### config.mk
export PLATFORM = asap7
export DESIGN_NAME = mem_read_seq
export DESIGN_NICKNAME = d
export VERILOG_FILES = /design/src/rtl/mem_read_seq.sv
export SDC_FILE = /design/constraint.sdc
export NUM_CORES = 1
export LEC_CHECK = 0
export BUFFER_PORTS_ARGS = -buffer_cell BUFx2_ASAP7_75t_R
export CAP_MARGIN = 10
export CELL_PAD_IN_SITES_DETAIL_PLACEMENT = 1
export CELL_PAD_IN_SITES_GLOBAL_PLACEMENT = 1
export CORE_MARGIN = 0.5
export CORE_UTILIZATION = 45
export CORNER = TC
export DETAILED_ROUTE_END_ITERATION = 7
export GPL_TIMING_DRIVEN = 0
export PLACE_DENSITY = 0.94
export RECOVER_POWER = 100
export SLEW_MARGIN = 25
export SYNTH_ARGS = -nofsm -noshare
export SYNTH_HDL_FRONTEND = slang
export SYNTH_SLANG_ARGS = --single-unit
### constraint.sdc
# times in ps, capacitances in fF
create_clock -name CLK -period 630 [get_ports CLK]
set_clock_uncertainty 15 [all_clocks]
set_input_delay 0 -clock CLK [delete_from_list [all_inputs] [get_ports CLK]]
set_output_delay 0 -clock CLK [all_outputs]
set_load 2 [all_outputs]
### src/rtl/mem_read_seq.sv
// mem_read_seq
//   Read-side sequencer for the 16-bit register/memory storage. Takes a burst
//   read command (start address, word count) and issues one read at a time to
//   a synchronous-read memory port. Each returned word is captured into a
//   holding register and offered downstream on a valid/ready handshake.
//
// Ports
//   CLK         in   1       clock, all state changes on posedge
//   RES_N       in   1       asynchronous active-low reset
//   start       in   1       burst request, sampled only while idle
//   start_addr  in   ADDR_W  first word address of the burst
//   start_len   in   LEN_W   number of words to read (0 allowed)
//   busy        out  1       burst in progress
//   done        out  1       one-cycle pulse when the burst completes
//   mem_re      out  1       read enable, one-cycle pulse per word
//   mem_addr    out  ADDR_W  read address, valid while mem_re=1
//   mem_rdata   in   DATA_W  memory data, valid RD_LAT cycles after mem_re
//   out_data    out  DATA_W  captured word
//   out_valid   out  1       out_data holds an unconsumed word
//   out_ready   in   1       downstream accepts word when out_valid&out_ready
module mem_read_seq #(
   parameter int DATA_W = 16,
   parameter int ADDR_W = 8,
   parameter int LEN_W  = 8,
   parameter int RD_LAT = 1
) (
   input  logic              CLK,
   input  logic              RES_N,
   input  logic              start,
   input  logic [ADDR_W-1:0] start_addr,
   input  logic [LEN_W-1:0]  start_len,
   output logic              busy,
   output logic              done,
   output logic              mem_re,
   output logic [ADDR_W-1:0] mem_addr,
   input  logic [DATA_W-1:0] mem_rdata,
   output logic [DATA_W-1:0] out_data,
   output logic              out_valid,
   input  logic              out_ready
);

   localparam int CNT_W = (RD_LAT > 1) ? $clog2(RD_LAT) : 1;
   localparam logic [CNT_W-1:0] CNT_LAST = CNT_W'(RD_LAT - 1);

   typedef enum logic [1:0] {
      S_IDLE,
      S_ISSUE,
      S_WAIT,
      S_HOLD
   } state_t;

   state_t            state, state_nxt;
   logic [ADDR_W-1:0] addr_q, addr_nxt;
   logic [LEN_W-1:0]  rem_q, rem_nxt;
   logic [CNT_W-1:0]  cnt_q, cnt_nxt;
   logic [DATA_W-1:0] data_q, data_nxt;
   logic              done_q, done_nxt;

   always_ff @(posedge CLK or negedge RES_N) begin
      if (!RES_N) state <= S_IDLE;
      else        state <= state_nxt;
   end

   always_ff @(posedge CLK or negedge RES_N) begin
      if (!RES_N) begin
         addr_q <= '0;
         rem_q  <= '0;
         cnt_q  <= '0;
         data_q <= '0;
         done_q <= 1'b0;
      end else begin
         addr_q <= addr_nxt;
         rem_q  <= rem_nxt;
         cnt_q  <= cnt_nxt;
         data_q <= data_nxt;
         done_q <= done_nxt;
      end
   end

   always_comb begin
      state_nxt = state;
      addr_nxt  = addr_q;
      rem_nxt   = rem_q;
      cnt_nxt   = cnt_q;
      data_nxt  = data_q;
      done_nxt  = 1'b0;

      case (state)
         S_IDLE: begin
            if (start) begin
               if (start_len != '0) begin
                  addr_nxt  = start_addr;
                  rem_nxt   = start_len;
                  state_nxt = S_ISSUE;
               end else begin
                  // empty burst: complete immediately without touching memory
                  done_nxt = 1'b1;
               end
            end
         end
         S_ISSUE: begin
            cnt_nxt   = '0;
            state_nxt = S_WAIT;
         end
         S_WAIT: begin
            // the last WAIT cycle is exactly RD_LAT cycles after the read
            if (cnt_q == CNT_LAST) begin
               data_nxt  = mem_rdata;
               state_nxt = S_HOLD;
            end else begin
               cnt_nxt = cnt_q + CNT_W'(1);
            end
         end
         S_HOLD: begin
            if (out_ready) begin
               addr_nxt = addr_q + ADDR_W'(1);
               rem_nxt  = rem_q - LEN_W'(1);
               if (rem_q == LEN_W'(1)) begin
                  done_nxt  = 1'b1;
                  state_nxt = S_IDLE;
               end else begin
                  state_nxt = S_ISSUE;
               end
            end
         end
         default: state_nxt = S_IDLE;
      endcase

      busy      = (state != S_IDLE);
      mem_re    = (state == S_ISSUE);
      out_valid = (state == S_HOLD);
      mem_addr  = addr_q;
      out_data  = data_q;
      done      = done_q;
   end

endmodule

### asap7_excerpts/config.mk
# Excerpt of asap7/config.mk
# A value set with ?= is a default, which the design's own settings replace.
export DONT_USE_CELLS          = *x1p*_ASAP7* *xp*_ASAP7*
export DONT_USE_CELLS          += SDF* ICG*
export MIN_ROUTING_LAYER       ?= M2
export MIN_CLK_ROUTING_LAYER   ?= M4
export MAX_ROUTING_LAYER       ?= M7
### asap7_excerpts/tech.lef
# Excerpt of asap7/lef/asap7_tech_1x_201209.lef
LAYER M2
  TYPE ROUTING ;
  DIRECTION HORIZONTAL ;
  WIDTH 0.018 ;
  PITCH 0.045 0.036 ;
END M2
LAYER M3
  TYPE ROUTING ;
  DIRECTION VERTICAL ;
  PITCH 0.036 ;
  WIDTH 0.018 ;
END M3
LAYER M4
  TYPE ROUTING ;
  DIRECTION HORIZONTAL ;
  PITCH 0.048 ;
  WIDTH 0.024 ;
END M4
LAYER M5
  TYPE ROUTING ;
  DIRECTION VERTICAL ;
  PITCH 0.048 ;
  WIDTH 0.024 ;
END M5
LAYER M6
  TYPE ROUTING ;
  DIRECTION HORIZONTAL ;
  PITCH 0.064 ;
  WIDTH 0.032 ;
END M6
LAYER M7
  TYPE ROUTING ;
  DIRECTION VERTICAL ;
  PITCH 0.064 ;
  WIDTH 0.032 ;
  TYPE ROUTING ;
  DIRECTION VERTICAL ;
END M7
# Excerpt of asap7/lef/asap7sc7p5t_28_R_1x_220121a.lef
SITE asap7sc7p5t
  CLASS CORE ;
  SIZE 0.054 BY 0.270 ;
END asap7sc7p5t
### asap7_excerpts/setRC.tcl
# Excerpt of asap7/setRC.tcl
# kohm/um and fF/um, for estimates until the routed wires are extracted.
set_layer_rc -layer M2 -resistance 4.62311E-02 -capacitance 1.84542E-01
set_layer_rc -layer M3 -resistance 3.63251E-02 -capacitance 1.53955E-01
set_layer_rc -layer M4 -resistance 2.03083E-02 -capacitance 1.89434E-01
set_layer_rc -layer M5 -resistance 1.93005E-02 -capacitance 1.71593E-01
set_layer_rc -layer M6 -resistance 1.18619E-02 -capacitance 1.76146E-01
set_layer_rc -layer M7 -resistance 1.25311E-02 -capacitance 1.47030E-01
set_wire_rc -signal -resistance 3.23151E-02 -capacitance 1.73323E-01
set_wire_rc -clock -resistance 5.13971E-02 -capacitance 1.44549E-01
### asap7_excerpts/cells.lib
/* Parts of the Liberty data used for synthesis and timing (excerpt, values as in the source). It
   holds, for a selection of cell families, the type with the most total area after synthesis of run
   1. Some cells of the worst setup path after synthesis of run 1 are included. Some of that path's
   arcs have their delay table, in full. Where several tables fit an arc's edges, the slowest sets
   its delay; tables that set no delay on this path are left out. Units and nominal conditions, the
   same in each file, are given once. Other cells, attributes and tables are omitted. */
/* asap7/lib/NLDM/asap7sc7p5t_AO_RVT_TT_nldm_211120.lib.gz */
library (asap7sc7p5t_AO_RVT_TT_nldm_211120) {
  delay_model : table_lookup;
  capacitive_load_unit (1,ff);
  leakage_power_unit : "1pW";
  time_unit : "1ps";
  voltage_unit : "1V";
  input_threshold_pct_fall : 50;
  input_threshold_pct_rise : 50;
  nom_temperature : 25;
  nom_voltage : 0.7;
  output_threshold_pct_fall : 50;
  output_threshold_pct_rise : 50;
  slew_lower_threshold_pct_fall : 10;
  slew_lower_threshold_pct_rise : 10;
  slew_upper_threshold_pct_fall : 90;
  slew_upper_threshold_pct_rise : 90;
  operating_conditions (PVT_0P7V_25C) {
    process : 1;
    temperature : 25;
    voltage : 0.7;
  }
  lu_table_template (delay_template_7x7_x1) {
    variable_1 : input_net_transition;
    variable_2 : total_output_net_capacitance;
  }
  cell (AO21x1_ASAP7_75t_R) {
    area : 0.08748;
    leakage_power () {
      value : 121.333;
    }
    pin (Y) {
      direction : output;
      function : "(A1 * A2) + (B)";
    }
    pin (A1) {
      direction : input;
      capacitance : 0.556025;
    }
    pin (A2) {
      direction : input;
      capacitance : 0.57002;
    }
    pin (B) {
      direction : input;
      capacitance : 0.570737;
    }
  }
  cell (AOI22x1_ASAP7_75t_R) {
    area : 0.1458;
    pin (Y) {
      direction : output;
      function : "(!A1 * !B1) + (!A1 * !B2) + (!A2 * !B1) + (!A2 * !B2)";
      timing () {
        related_pin : "A2";
        timing_sense : negative_unate;
        timing_type : combinational;
        when : "(A1 * !B1 * B2)";
        cell_rise (delay_template_7x7_x1) {
          index_1 ("5, 10, 20, 40, 80, 160, 320");
          index_2 ("0.72, 1.44, 2.88, 5.76, 11.52, 23.04, 46.08");
          values ( \
            "11.3973, 14.3248, 20.0418, 31.2917, 53.6146, 98.1364, 187.098", \
            "12.8441, 15.8025, 21.5058, 32.812, 55.1667, 99.6846, 188.643", \
            "15.9519, 18.8984, 24.661, 35.9569, 58.3573, 102.889, 191.824", \
            "20.5719, 24.5059, 31.2411, 42.7246, 65.1751, 109.65, 198.319", \
            "26.7299, 32.0124, 40.9918, 55.3577, 78.5256, 122.99, 211.499", \
            "35.2731, 42.1857, 54.1904, 73.4535, 103.488, 150.671, 238.938", \
            "47.2682, 56.2948, 71.9605, 97.6858, 137.534, 198.793, 294.836" \
          );
        }
      }
    }
    pin (A1) {
      direction : input;
      capacitance : 1.07125;
    }
    pin (A2) {
      direction : input;
      capacitance : 1.20547;
    }
    pin (B1) {
      direction : input;
      capacitance : 0.977455;
    }
    pin (B2) {
      direction : input;
      capacitance : 1.12135;
    }
  }
}
/* asap7/lib/NLDM/asap7sc7p5t_INVBUF_RVT_TT_nldm_220122.lib.gz */
library (asap7sc7p5t_INVBUF_RVT_TT_nldm_211120) {
  lu_table_template (delay_template_7x7_x1) {
    variable_1 : input_net_transition;
    variable_2 : total_output_net_capacitance;
  }
  cell (BUFx3_ASAP7_75t_R) {
    area : 0.08748;
    pin (Y) {
      direction : output;
      function : "A";
      timing () {
        related_pin : "A";
        timing_sense : positive_unate;
        timing_type : combinational;
        cell_fall (delay_template_7x7_x1) {
          index_1 ("5, 10, 20, 40, 80, 160, 320");
          index_2 ("1.44, 2.88, 5.76, 11.52, 23.04, 46.08, 92.16");
          values ( \
            "16.6395, 18.8667, 22.6254, 29.2754, 41.9648, 67.0208, 116.975", \
            "18.3329, 20.5664, 24.3236, 30.9962, 43.6936, 68.7655, 118.733", \
            "22.0225, 24.2364, 27.9728, 34.4761, 47.1618, 72.2073, 122.171", \
            "28.2286, 30.5576, 34.4179, 41.1153, 53.6814, 78.6843, 128.637", \
            "36.802, 39.3076, 43.3931, 50.3196, 63.009, 88.0221, 137.98", \
            "48.5232, 51.374, 55.7983, 62.9923, 75.8811, 100.929, 150.946", \
            "64.3952, 67.6884, 72.6856, 80.5673, 93.6845, 118.575, 168.232" \
          );
        }
      }
    }
    pin (A) {
      direction : input;
      capacitance : 0.62959;
    }
  }
}
/* asap7/lib/NLDM/asap7sc7p5t_SEQ_RVT_TT_nldm_220123.lib */
library (asap7sc7p5t_SEQ_RVT_TT_nldm_220123) {
  cell (DFFASRHQNx1_ASAP7_75t_R) {
    area : 0.37908;
    leakage_power () {
      value : 288.555;
    }
    pin (QN) {
      direction : output;
      function : "IQN";
    }
    pin (CLK) {
      direction : input;
      capacitance : 0.462899;
    }
    pin (D) {
      direction : input;
      capacitance : 0.561679;
    }
    pin (RESETN) {
      direction : input;
      capacitance : 0.73979;
    }
    pin (SETN) {
      direction : input;
      capacitance : 1.07945;
    }
    ff (IQN,IQNN) {
      clear : "!SETN";
      clocked_on : "CLK";
      next_state : "!D";
      preset : "!RESETN";
    }
  }
}
/* asap7/lib/NLDM/asap7sc7p5t_SIMPLE_RVT_TT_nldm_211120.lib.gz */
library (asap7sc7p5t_SIMPLE_RVT_TT_nldm_211120) {
  lu_table_template (delay_template_7x7_x1) {
    variable_1 : input_net_transition;
    variable_2 : total_output_net_capacitance;
  }
  cell (NOR2x1_ASAP7_75t_R) {
    area : 0.08748;
    leakage_power () {
      value : 82.0628;
    }
    pin (Y) {
      direction : output;
      function : "(!A * !B)";
    }
    pin (A) {
      direction : input;
      capacitance : 1.00136;
    }
    pin (B) {
      direction : input;
      capacitance : 1.01718;
    }
  }
  cell (OR3x1_ASAP7_75t_R) {
    area : 0.08748;
    pin (Y) {
      direction : output;
      function : "(A) + (B) + (C)";
      timing () {
        related_pin : "A";
        timing_sense : positive_unate;
        timing_type : combinational;
        cell_fall (delay_template_7x7_x1) {
          index_1 ("5, 10, 20, 40, 80, 160, 320");
          index_2 ("0.72, 1.44, 2.88, 5.76, 11.52, 23.04, 46.08");
          values ( \
            "25.7458, 29.3404, 35.2803, 45.5561, 64.7056, 102.143, 176.808", \
            "26.7856, 30.3813, 36.3023, 46.604, 65.7187, 103.179, 177.828", \
            "29.6559, 33.2429, 39.1567, 49.4658, 68.614, 106.062, 180.722", \
            "35.1281, 38.7962, 44.7739, 55.0552, 74.2353, 111.694, 186.353", \
            "43.2963, 47.0516, 53.1983, 63.8639, 83.2008, 120.714, 195.362", \
            "55.0486, 59.0514, 65.3853, 75.8466, 95.5756, 133.269, 208.129", \
            "72.1277, 76.5694, 83.3569, 94.335, 113.851, 151.605, 226.904" \
          );
        }
      }
    }
    pin (A) {
      direction : input;
      capacitance : 0.591509;
    }
    pin (B) {
      direction : input;
      capacitance : 0.553062;
    }
    pin (C) {
      direction : input;
      capacitance : 0.553348;
    }
  }
}
* After elaboration in Yosys (flattened, before gate mapping) *
Index checks and enable logic that the tools add are counted.

operators by class
  equal/unequal tests = 8
  bitwise gates (word level) = 1
  mux-type cells = 21
  add/subtract/negate cells = 3
  reductions and logical operators = 8

operator list
  cell                                                                count
  8-bit two-way mux                                                   6
  8-bit one-hot mux with 2 select lines                               2
  8-bit by 1-bit adder with 8-bit output, second input constant       1
  8-bit by 1-bit == test with 1-bit output, second input constant     1
  2-bit two-way mux                                                   4
  2-bit one-hot mux with 4 select lines                               1
  4-bit AND reduction                                                 2
  8-bit nonzero test                                                  1
  8-bit by 1-bit subtractor with 8-bit output, second input constant  1
  1-bit two-way mux                                                   6
  2-bit != test, second input constant                                3
  2-bit nonzero test                                                  3
  2-bit == test, second input constant                                2
  1-bit one-hot mux with 2 select lines                               2
  2-bit by 1-bit == test with 1-bit output, second input constant     1
  2-bit zero test                                                     1
  2-bit by 1-bit != test with 1-bit output, second input constant     1
  2-bit AND reduction                                                 1
  1-bit adder, second input constant                                  1
  1-bit NOT                                                           1

storage, ports and cells
  word-level logic and storage cells = 47
  register bits = 36

* Depth between registers and ports, before layout *
Gate-level depths: netlist of run 1.

  word-level depth = 4
  gate-level depth with buffers = 6
  gate-level depth less buffers = 5

* Worst setup path after synthesis of run 1 *
Ideal clock, no wire load.

  path kind = register to register
  from = register state[1]
  to = register addr_q[5], in the netlist mem_addr[5]
  path slack = 360.1 ps
  cell stages (with the launch flop) = 7
  arrival = 226.8 ps
  period minus slack after synthesis = 269.9 ps
  library setup time = 28.2 ps
  required time = 586.8 ps
  path through = DFFASRHQNx1 > OR2x6 > INVx3 > AOI22x1 > BUFx3 > OR3x1 > AOI22x1

on the way
  word-level cells in the longest chain between the ends = 3
  elaborated cells between the ends (all ways) = 8
  classes of those cells = eq/ne: 4; mux: 1; reduce/logical: 3

RTL lines
  element                                                                           line  RTL
  start, declared                                                                   52    state_t state, state_nxt;
  start signal, assigned                                                            61    else state <= state_nxt;
  2-bit == test or 2-bit zero test (tied branches)                                  88    case (state)
  2-bit by 1-bit != test with 1-bit output (no line), or another cell as far along  --
  4-bit AND reduction (no line)                                                     --
  end signal, assigned                                                              72    addr_q <= addr_nxt;
  end, declared                                                                     53    logic [ADDR_W-1:0] addr_q, addr_nxt;

Parallel ways exist; a longest one is shown, timed or not.
A chain may end at the register's enable or synchronous reset.

* Worst setup path after layout of run 1 *
  from = register state[1]
  to = register addr_q[0], in the netlist mem_addr[0]

Same word-level chain as after synthesis.

* Use of the excerpt's cells after synthesis of run 1 *
cells by type
  cell type                      count  total area (µm²)
  DFFASRHQNx1                    35     13.268
  AO21x1                         20     1.750
  NOR2x1                         20     1.750
  OR3x1                          17     1.487
  AOI22x1                        8      1.166
  BUFx3                          2      0.175
  types not in the excerpt (27)  113    9.900
  total                          215    29.495

* Worst setup path after synthesis of run 1, arc by arc *
Ideal clock, no wire load.

start of the path
  path kind = register to register
  clock arrival at the launching flip-flop = 0.0 ps

arc by arc
  cell type    arc      transitions  slew at the input (ps)  output load (fF)  cell delay (ps)
  DFFASRHQNx1  CLK->QN  rise->fall   0.0                     4.69              73.9
  OR2x6        B->Y     fall->fall   49.7                    4.84              38.4
  INVx3        A->Y     fall->rise   14.5                    3.67              12.0
  AOI22x1      B1->Y    rise->fall   14.5                    4.59              22.7
  BUFx3        A->Y     fall->fall   37.0                    6.27              34.0
  OR3x1        A->Y     fall->fall   19.2                    1.21              31.9
  AOI22x1      A2->Y    fall->rise   15.3                    0.56              13.8

at the end point
  arrival = 226.8 ps
  required time = 586.8 ps
  path slack = 360.1 ps

==> flow_summary.ini, run 1 <==
[setup_path]
r2r_slack_ps = 267
worstSetupStartpoint = state[1]$_DFFE_PN0P_
start_kind = flop
cp-end-kind = flop
path_max_fanout = 10
cp_num_buf_inv = 2
critPathSlowestCell = DFFASRHQNx1
arrival_ps = 388
cp_cell_sequence = OR2x4 -> INVx1 -> AO22x1 -> AND2x4 -> BUFx2 -> OA211x2
crit_family = compound AO/OA/AOI/OAI gates
rr_startpoint = state[1]$_DFFE_PN0P_
required_ps = 655
cpPeakStageDelay_ps = 87
critPathKind = flop to flop

[die]
die_x_microns = 9.10
die_h_microns = 9.10
core_area_sq_um = 63.0
die_area_sq_um = 82.7
ios = 64
start_util = 0.468
rows = 29

[sta]
timing.slew.headroom = 0.497
fmax_ghz = 2.75
fin_setup_tns_ps = 0
post-route-period-util = 0.577
min_period_ps = 363
tightest_slew_ps = 161
slew_viol_final = 0
hold_violations = 0
rsz0062_at_grt = no
setup_viol = 0

[clock_network]
cts_setup_buffers = 0
h-tree-depth = 2
clock-sinks = 35
numCtsBuffers = 5
hold_buffers = 101
cts_tree = done
cts_resized = 0
clock_latency_ps = 56
clkTransAtPathRegs_ps = 37
cts_root_buf = BUFx2
clock_path_buffers = 2

[logic_synthesis]
ys_ff_latch = 35
synth_area_leaders = DFFASRHQNx1 (45%), AO21x1 (5.9%), NOR2x1 (5.9%)
async_flop_share = 1.00
yosys.area.top_type = DFFASRHQNx1
synthSimpleGateAreaFrac = 0.236
synthAdderAreaFrac = 0
syn_area_sq_um = 29.5
synth_comb_area_leader = simple AND/OR/NAND/NOR gates
ys_warn_count = 1
yosys.cell_count.top_type = DFFASRHQNx1
synth_common_cells = DFFASRHQNx1 (35), INVx1 (34), AO21x1 (20), NOR2x1 (20), OR3x1 (17)
synth_cell_types = 33
synth_compound_area_frac = 0.224
synthFlopType = DFFASRHQNx1
ys_seq_area_frac = 0.450
avgSynthCellArea_sq_um = 0.137
syn_inst = 215
synthXorXnorAreaFrac = 0
yosysTopAreaCellShare = 0.450

[drt]
drt-pass1-iter-count = 3
antenna_left = 0
vias = 3565
wl_microns = 1430
initialDrtViolationCount = 97
viasPerCell = 7.25
drc = 0
routedWlPerCell_microns = 2.90

[global_route]
grt_max_degree = 36
grt_pass1_wl_microns = 1650
grtUsageTotal = 0.170
grt_pass1_vias = 3160
grt_overflow = 0

[finish]
nNetsFinal = 470
final-seq-area_sq_um = 13.3
multi_input_comb_area_sq_um = 13.4
synthToLayoutAreaGrowth_pct = 55.9
n_antenna_cell = 0
drive_gt1_frac = 0.507
finish.utilization = 0.730
fillers = 575

[run_status]
status = finished, final reports clean

[power]
ir_worst_vdd_uv = 2290
leakage_nw = 32.0
power_density_mw_per_mm2 = 10500

[placed_design]
gp_congestion = 0.514
hpwlAfterDp_microns = 500
port_buffers = 63

[flow_run]
cap_violations = 0

[worst_hold_path]
hold_class = input port to async pin
[metal layers]
metal	up-vias	wire [microns]	global-route usage
M2	1876	382	0.336
M4	81	199	0.0462
M5	0	83	0.0362
M7	-	0	0
M1	1136	-	-
M6	0	0	0
M3	472	760	0.394
[cell type report]
cell class	count	share of cell area
Buffer	10	0.0162
Clock buffer	7	0.0162
Inverter	36	0.0343
Multi-Input combinational cell	133	0.292
Sequential cell	35	0.289
Tap cell	58	0.0368
Tie cell	35	0.0333
Timing Repair Buffer	178	0.282
[where the power goes]
part	switching [W]	total, W	leakage [nW]	internal (W)
logic	0.000152	0.000288	25.0	0.000137
clock network	0.0000245	0.0000445	0.887	0.0000200
registers	0.0000390	0.000149	6.13	0.000110
[path summary, 6_finish.rpt]
check	end	cells after the start
max	mem_addr[0]$_DFFE_PN0P_	6
min	mem_addr[2]$_DFFE_PN0P_	4
max reg2reg	mem_addr[0]$_DFFE_PN0P_	6
min reg2reg	rem_q[7]$_DFFE_PN0P_	1
max in group asynchronous	out_data[12]$_DFFE_PN0P_	4
min in group CLK	rem_q[5]$_DFFE_PN0P_	5
[cell usage in the layout (no fill, tap or decap), types with 2 or more instances in the layout]
cell type / synthesis / final
BUFx2: 7 / 192
INVx1: 34 / 36
DFFASRHQNx1: 35 / 35
TIEHIx1: 1 / 35
NOR2x1: 20 / 20
AO21x1: 20 / 20
OR3x1: 17 / 17
AND2x2: 9 / 10
AOI22x1: 8 / 8
OR4x1: 7 / 7
OA21x2: 7 / 7
AOI21x1: 7 / 7
AND3x1: 6 / 6
AO32x1: 5 / 5
AND4x1: 3 / 3
AO22x1: 1 / 3
OAI21x1: 3 / 3
OA211x2: 3 / 3
NAND2x1: 3 / 3
OR2x2: 2 / 2
OAI22x1: 2 / 2
[metrics by stage]
| stage | instances | total power [W] | hold slack, ps | cell area, sq um | worst slack (ps) |
|---|---|---|---|---|---|
| after CTS | 478 | 0.000451 | -2.00 | 45.4 | 322 |
| after global placement | 370 | 0.000366 | 6.13 | 37.3 | 343 |
| final | 492 | 0.000482 | 2.99 | 46.0 | 267 |
| after floorplan | 249 | 0.000318 | -36.2 | 31.0 | 360 |
| after detailed placement | 370 | 0.000371 | 5.54 | 37.3 | 341 |
| after global routing | 492 | 0.000488 | 0.307 | 46.0 | 267 |
[state kept, by name, indices dropped and copies added, names as in the netlist]
register / cells
state: 2
mem_addr: 8
out_data: 16
rem_q: 8
done: 1
[logic make-up (layout without fill, tap and decap cells)]
kind of cell	count (synthesis)	in the layout
simple gates	74	74
compound gates	59	59
buf+inv	46	231
flops	35	35
other cells	1	35
[worst register-to-register path, stage by stage, from the launching register on]
cell	delay, ps
DFFASRHQNx1	87
OR2x4	50
INVx1	31
AO22x1	56
AND2x4	29
BUFx2	40
OA211x2	41
Note: power is estimated with default switching activity, not from simulation.
==> run 2, diff against run 1 <==
ABC_AREA = 1   (was unset)
CORE_UTILIZATION = 38   (was 45)
PLACE_DENSITY = 0.85   (was 0.94)
clock period = 300 ps   (was 630 ps; I/O delays follow)
==> flow_summary.ini, run 2 <==
[run_status]
status = finished, violations left
violations = hold timing

[finish]
n_antenna_cell = 0
mostFrequentLayoutCell = BUFx2
largest_register_ffs = 16
synthToLayoutAreaGrowth_pct = 47.6
final_cell_mix = BUFx2 (170), INVx1 (40), DFFASRHQNx1 (35), TIEHIx1 (35), OAI21x1 (31)
layout.cells.non_filler = 511
nNetsFinal = 478
final-seq-area_sq_um = 13.3
drive_gt1_frac = 0.463
stdcell_area_sq_um = 48.0
fillers = 677
multi_input_comb_area_sq_um = 16.4

[drt]
routedWlPerCell_microns = 1.79
vias = 2969
wl_microns = 913
antenna_left = 0
drc = 0
viasPerCell = 5.81
initialDrtViolationCount = 38
drt-pass1-iter-count = 4

[logic_synthesis]
yosys.cell_count.top_type = INVx1
ys_warn_count = 1
async_flop_share = 1.00
synth_common_cells = INVx1 (39), DFFASRHQNx1 (35), OAI21x1 (31)
ys_seq_area_frac = 0.408
avgSynthCellArea_sq_um = 0.133
ys_ff_latch = 35
synth_area_leaders = DFFASRHQNx1 (41%), OAI21x1 (11%), AO21x1 (7.3%)
synth_cell_types = 24
yosys.area.top_type = DFFASRHQNx1
syn_area_sq_um = 32.6
yosysTopAreaCellShare = 0.408
syn_inst = 245
synthFlopType = DFFASRHQNx1

[die]
start_util = 0.386
core_area_sq_um = 84.3
rows = 34
die_x_microns = 10.3
die_h_microns = 10.3
die_area_sq_um = 105
ios = 64

[power]
p_clk_frac = 0.088
p_comb_frac = 0.620
intPower_w = 0.000525
p_sw_frac = 0.460
leakage_nw = 33.9
seq_power_share = 0.291
p_sw_w = 0.000447
power_density_mw_per_mm2 = 20200
ir_worst_vdd_uv = 3980

[worst_hold_path]
hold_class = input port to async pin

[sta]
fin_setup_tns_ps = 0
timing.slew.headroom = 0.470
rsz0062_at_grt = no
worst_hold_slack_ps = -0.258
tightest_slew_ps = 170
post-route-period-util = 0.966
fmax_ghz = 3.45
hold_violations = 1
setup_viol = 0
slew_viol_final = 0
min_period_ps = 290

[placed_design]
place_area_sq_um = 40.6
hpwlAfterDp_microns = 529
place_inst = 410
gp_congestion = 0.537
port_buffers = 63

[clock_network]
clock_latency_ps = 54
clock_path_buffers = 2
h-tree-depth = 2
clkTransAtPathRegs_ps = 37
numCtsBuffers = 5
cts_tree = done
clock-sinks = 35
cts_setup_buffers = 0
cts_root_buf = BUFx2
cts_resized = 0

[setup_path]
r2r_slack_ps = 10
critPathKind = flop to flop
start_kind = flop
required_ps = 319
cp-end-kind = flop
path_max_fanout = 10
arrival_ps = 309

[global_route]
grt_max_degree = 36
grt_pass1_wl_microns = 1460
grt_overflow = 0
grtUsageTotal = 0.114
grt_pass1_vias = 3090

[flow_run]
cap_violations = 0
==> run 2: changes by cell type after synthesis, moves of 6 or more <==
cell     change
NAND3x1      +6
AND3x1      +12
OAI21x1     +28
NAND2x1     +16
AO21x1       +7
NOR2x1       -7
OR4x1        -7
XOR2x2       +7
AOI22x1      -7
OR3x1       -14
==> run 2: layout make-up <==
class,instances,share of cell area
tie cells,35,0.0319
clock inverters,1,0.00182
inverters,42,0.0388
multi-input cells,157,0.342
clock buffers,7,0.0134
repair buffers,157,0.238
plain buffers,9,0.0161
flip-flops and latches,35,0.276
well taps,68,0.0413
==> run 2: final timing paths <==
path	cells past startpoint	endpoint	startpoint
min in group CLK	6	mem_addr[1]$_DFFE_PN0P_	start_addr[1]
min reg2reg	1	rem_q[7]$_DFFE_PN0P_	rem_q[7]$_DFFE_PN0P_
max reg2reg	7	rem_q[2]$_DFFE_PN0P_	state[1]$_DFFE_PN0P_
min	4	out_data[8]$_DFFE_PN0P_	RES_N
max	7	rem_q[2]$_DFFE_PN0P_	state[1]$_DFFE_PN0P_
max in group asynchronous	4	rem_q[6]$_DFFE_PN0P_	RES_N
==> run 2: repair_timing <==
action,4_1_cts,5_1_grt
hold buffers,94,0
endpoints found under the hold margin,70,0
endpoints found under the setup margin,0,1
==> run 2: logic make-up after synthesis <==
logic type,count (synthesis),synth area share
AOI/OAI and AO/OA,72,0.232
xor gates and xnor gates,7,0.0345
buffers and inverters,52,0.0842
DFF,35,0.408
other,1,0.00134
and+or+nand+nor,78,0.240
==> run 2: power by group through the flow <==
stage,clock network (W),logic (W),registers [W]
after floorplan,0,0.000450,0.000278
after global placement,0,0.000552,0.000283
after detailed placement,0,0.000560,0.000285
after CTS,0.0000856,0.000597,0.000280
after global routing,0.0000897,0.000631,0.000287
final,0.0000860,0.000603,0.000283
==> run 2: per-stage QoR <==
| step | power [W] | setup WS (ps) | utilization |
|---|---|---|---|
| 2_1_floorplan | 0.000728 | 40.2 | - |
| 3_3_place_gp | 0.000835 | 17.6 | 0.482 |
| 3_5_place_dp | 0.000845 | 14.6 | 0.482 |
| 4_1_cts | 0.000962 | 10.9 | 0.572 |
| 5_1_grt | 0.00101 | 3.18 | 0.570 |
| 6_report | 0.000972 | 10.1 | 0.570 |
==> run 2: layer usage <==
| layer | wire, microns | vias up | GRT usage |
|---|---|---|---|
| M1 | - | 1142 | - |
| M2 | 300 | 1613 | 0.223 |
| M3 | 529 | 159 | 0.272 |
| M4 | 51 | 55 | 0.0156 |
| M5 | 33 | 0 | 0.0335 |
| M6 | 0 | 0 | 0 |
| M7 | 0 | - | 0 |
==> run 2: critical path: stages, from the launching register on <==
cell         delay, ps
DFFASRHQNx1         90
NOR2x2              32
NAND2x1             16
AND2x2              29
NOR2x2              28
BUFx6f              33
NAND2x2             12
OAI21x1              8
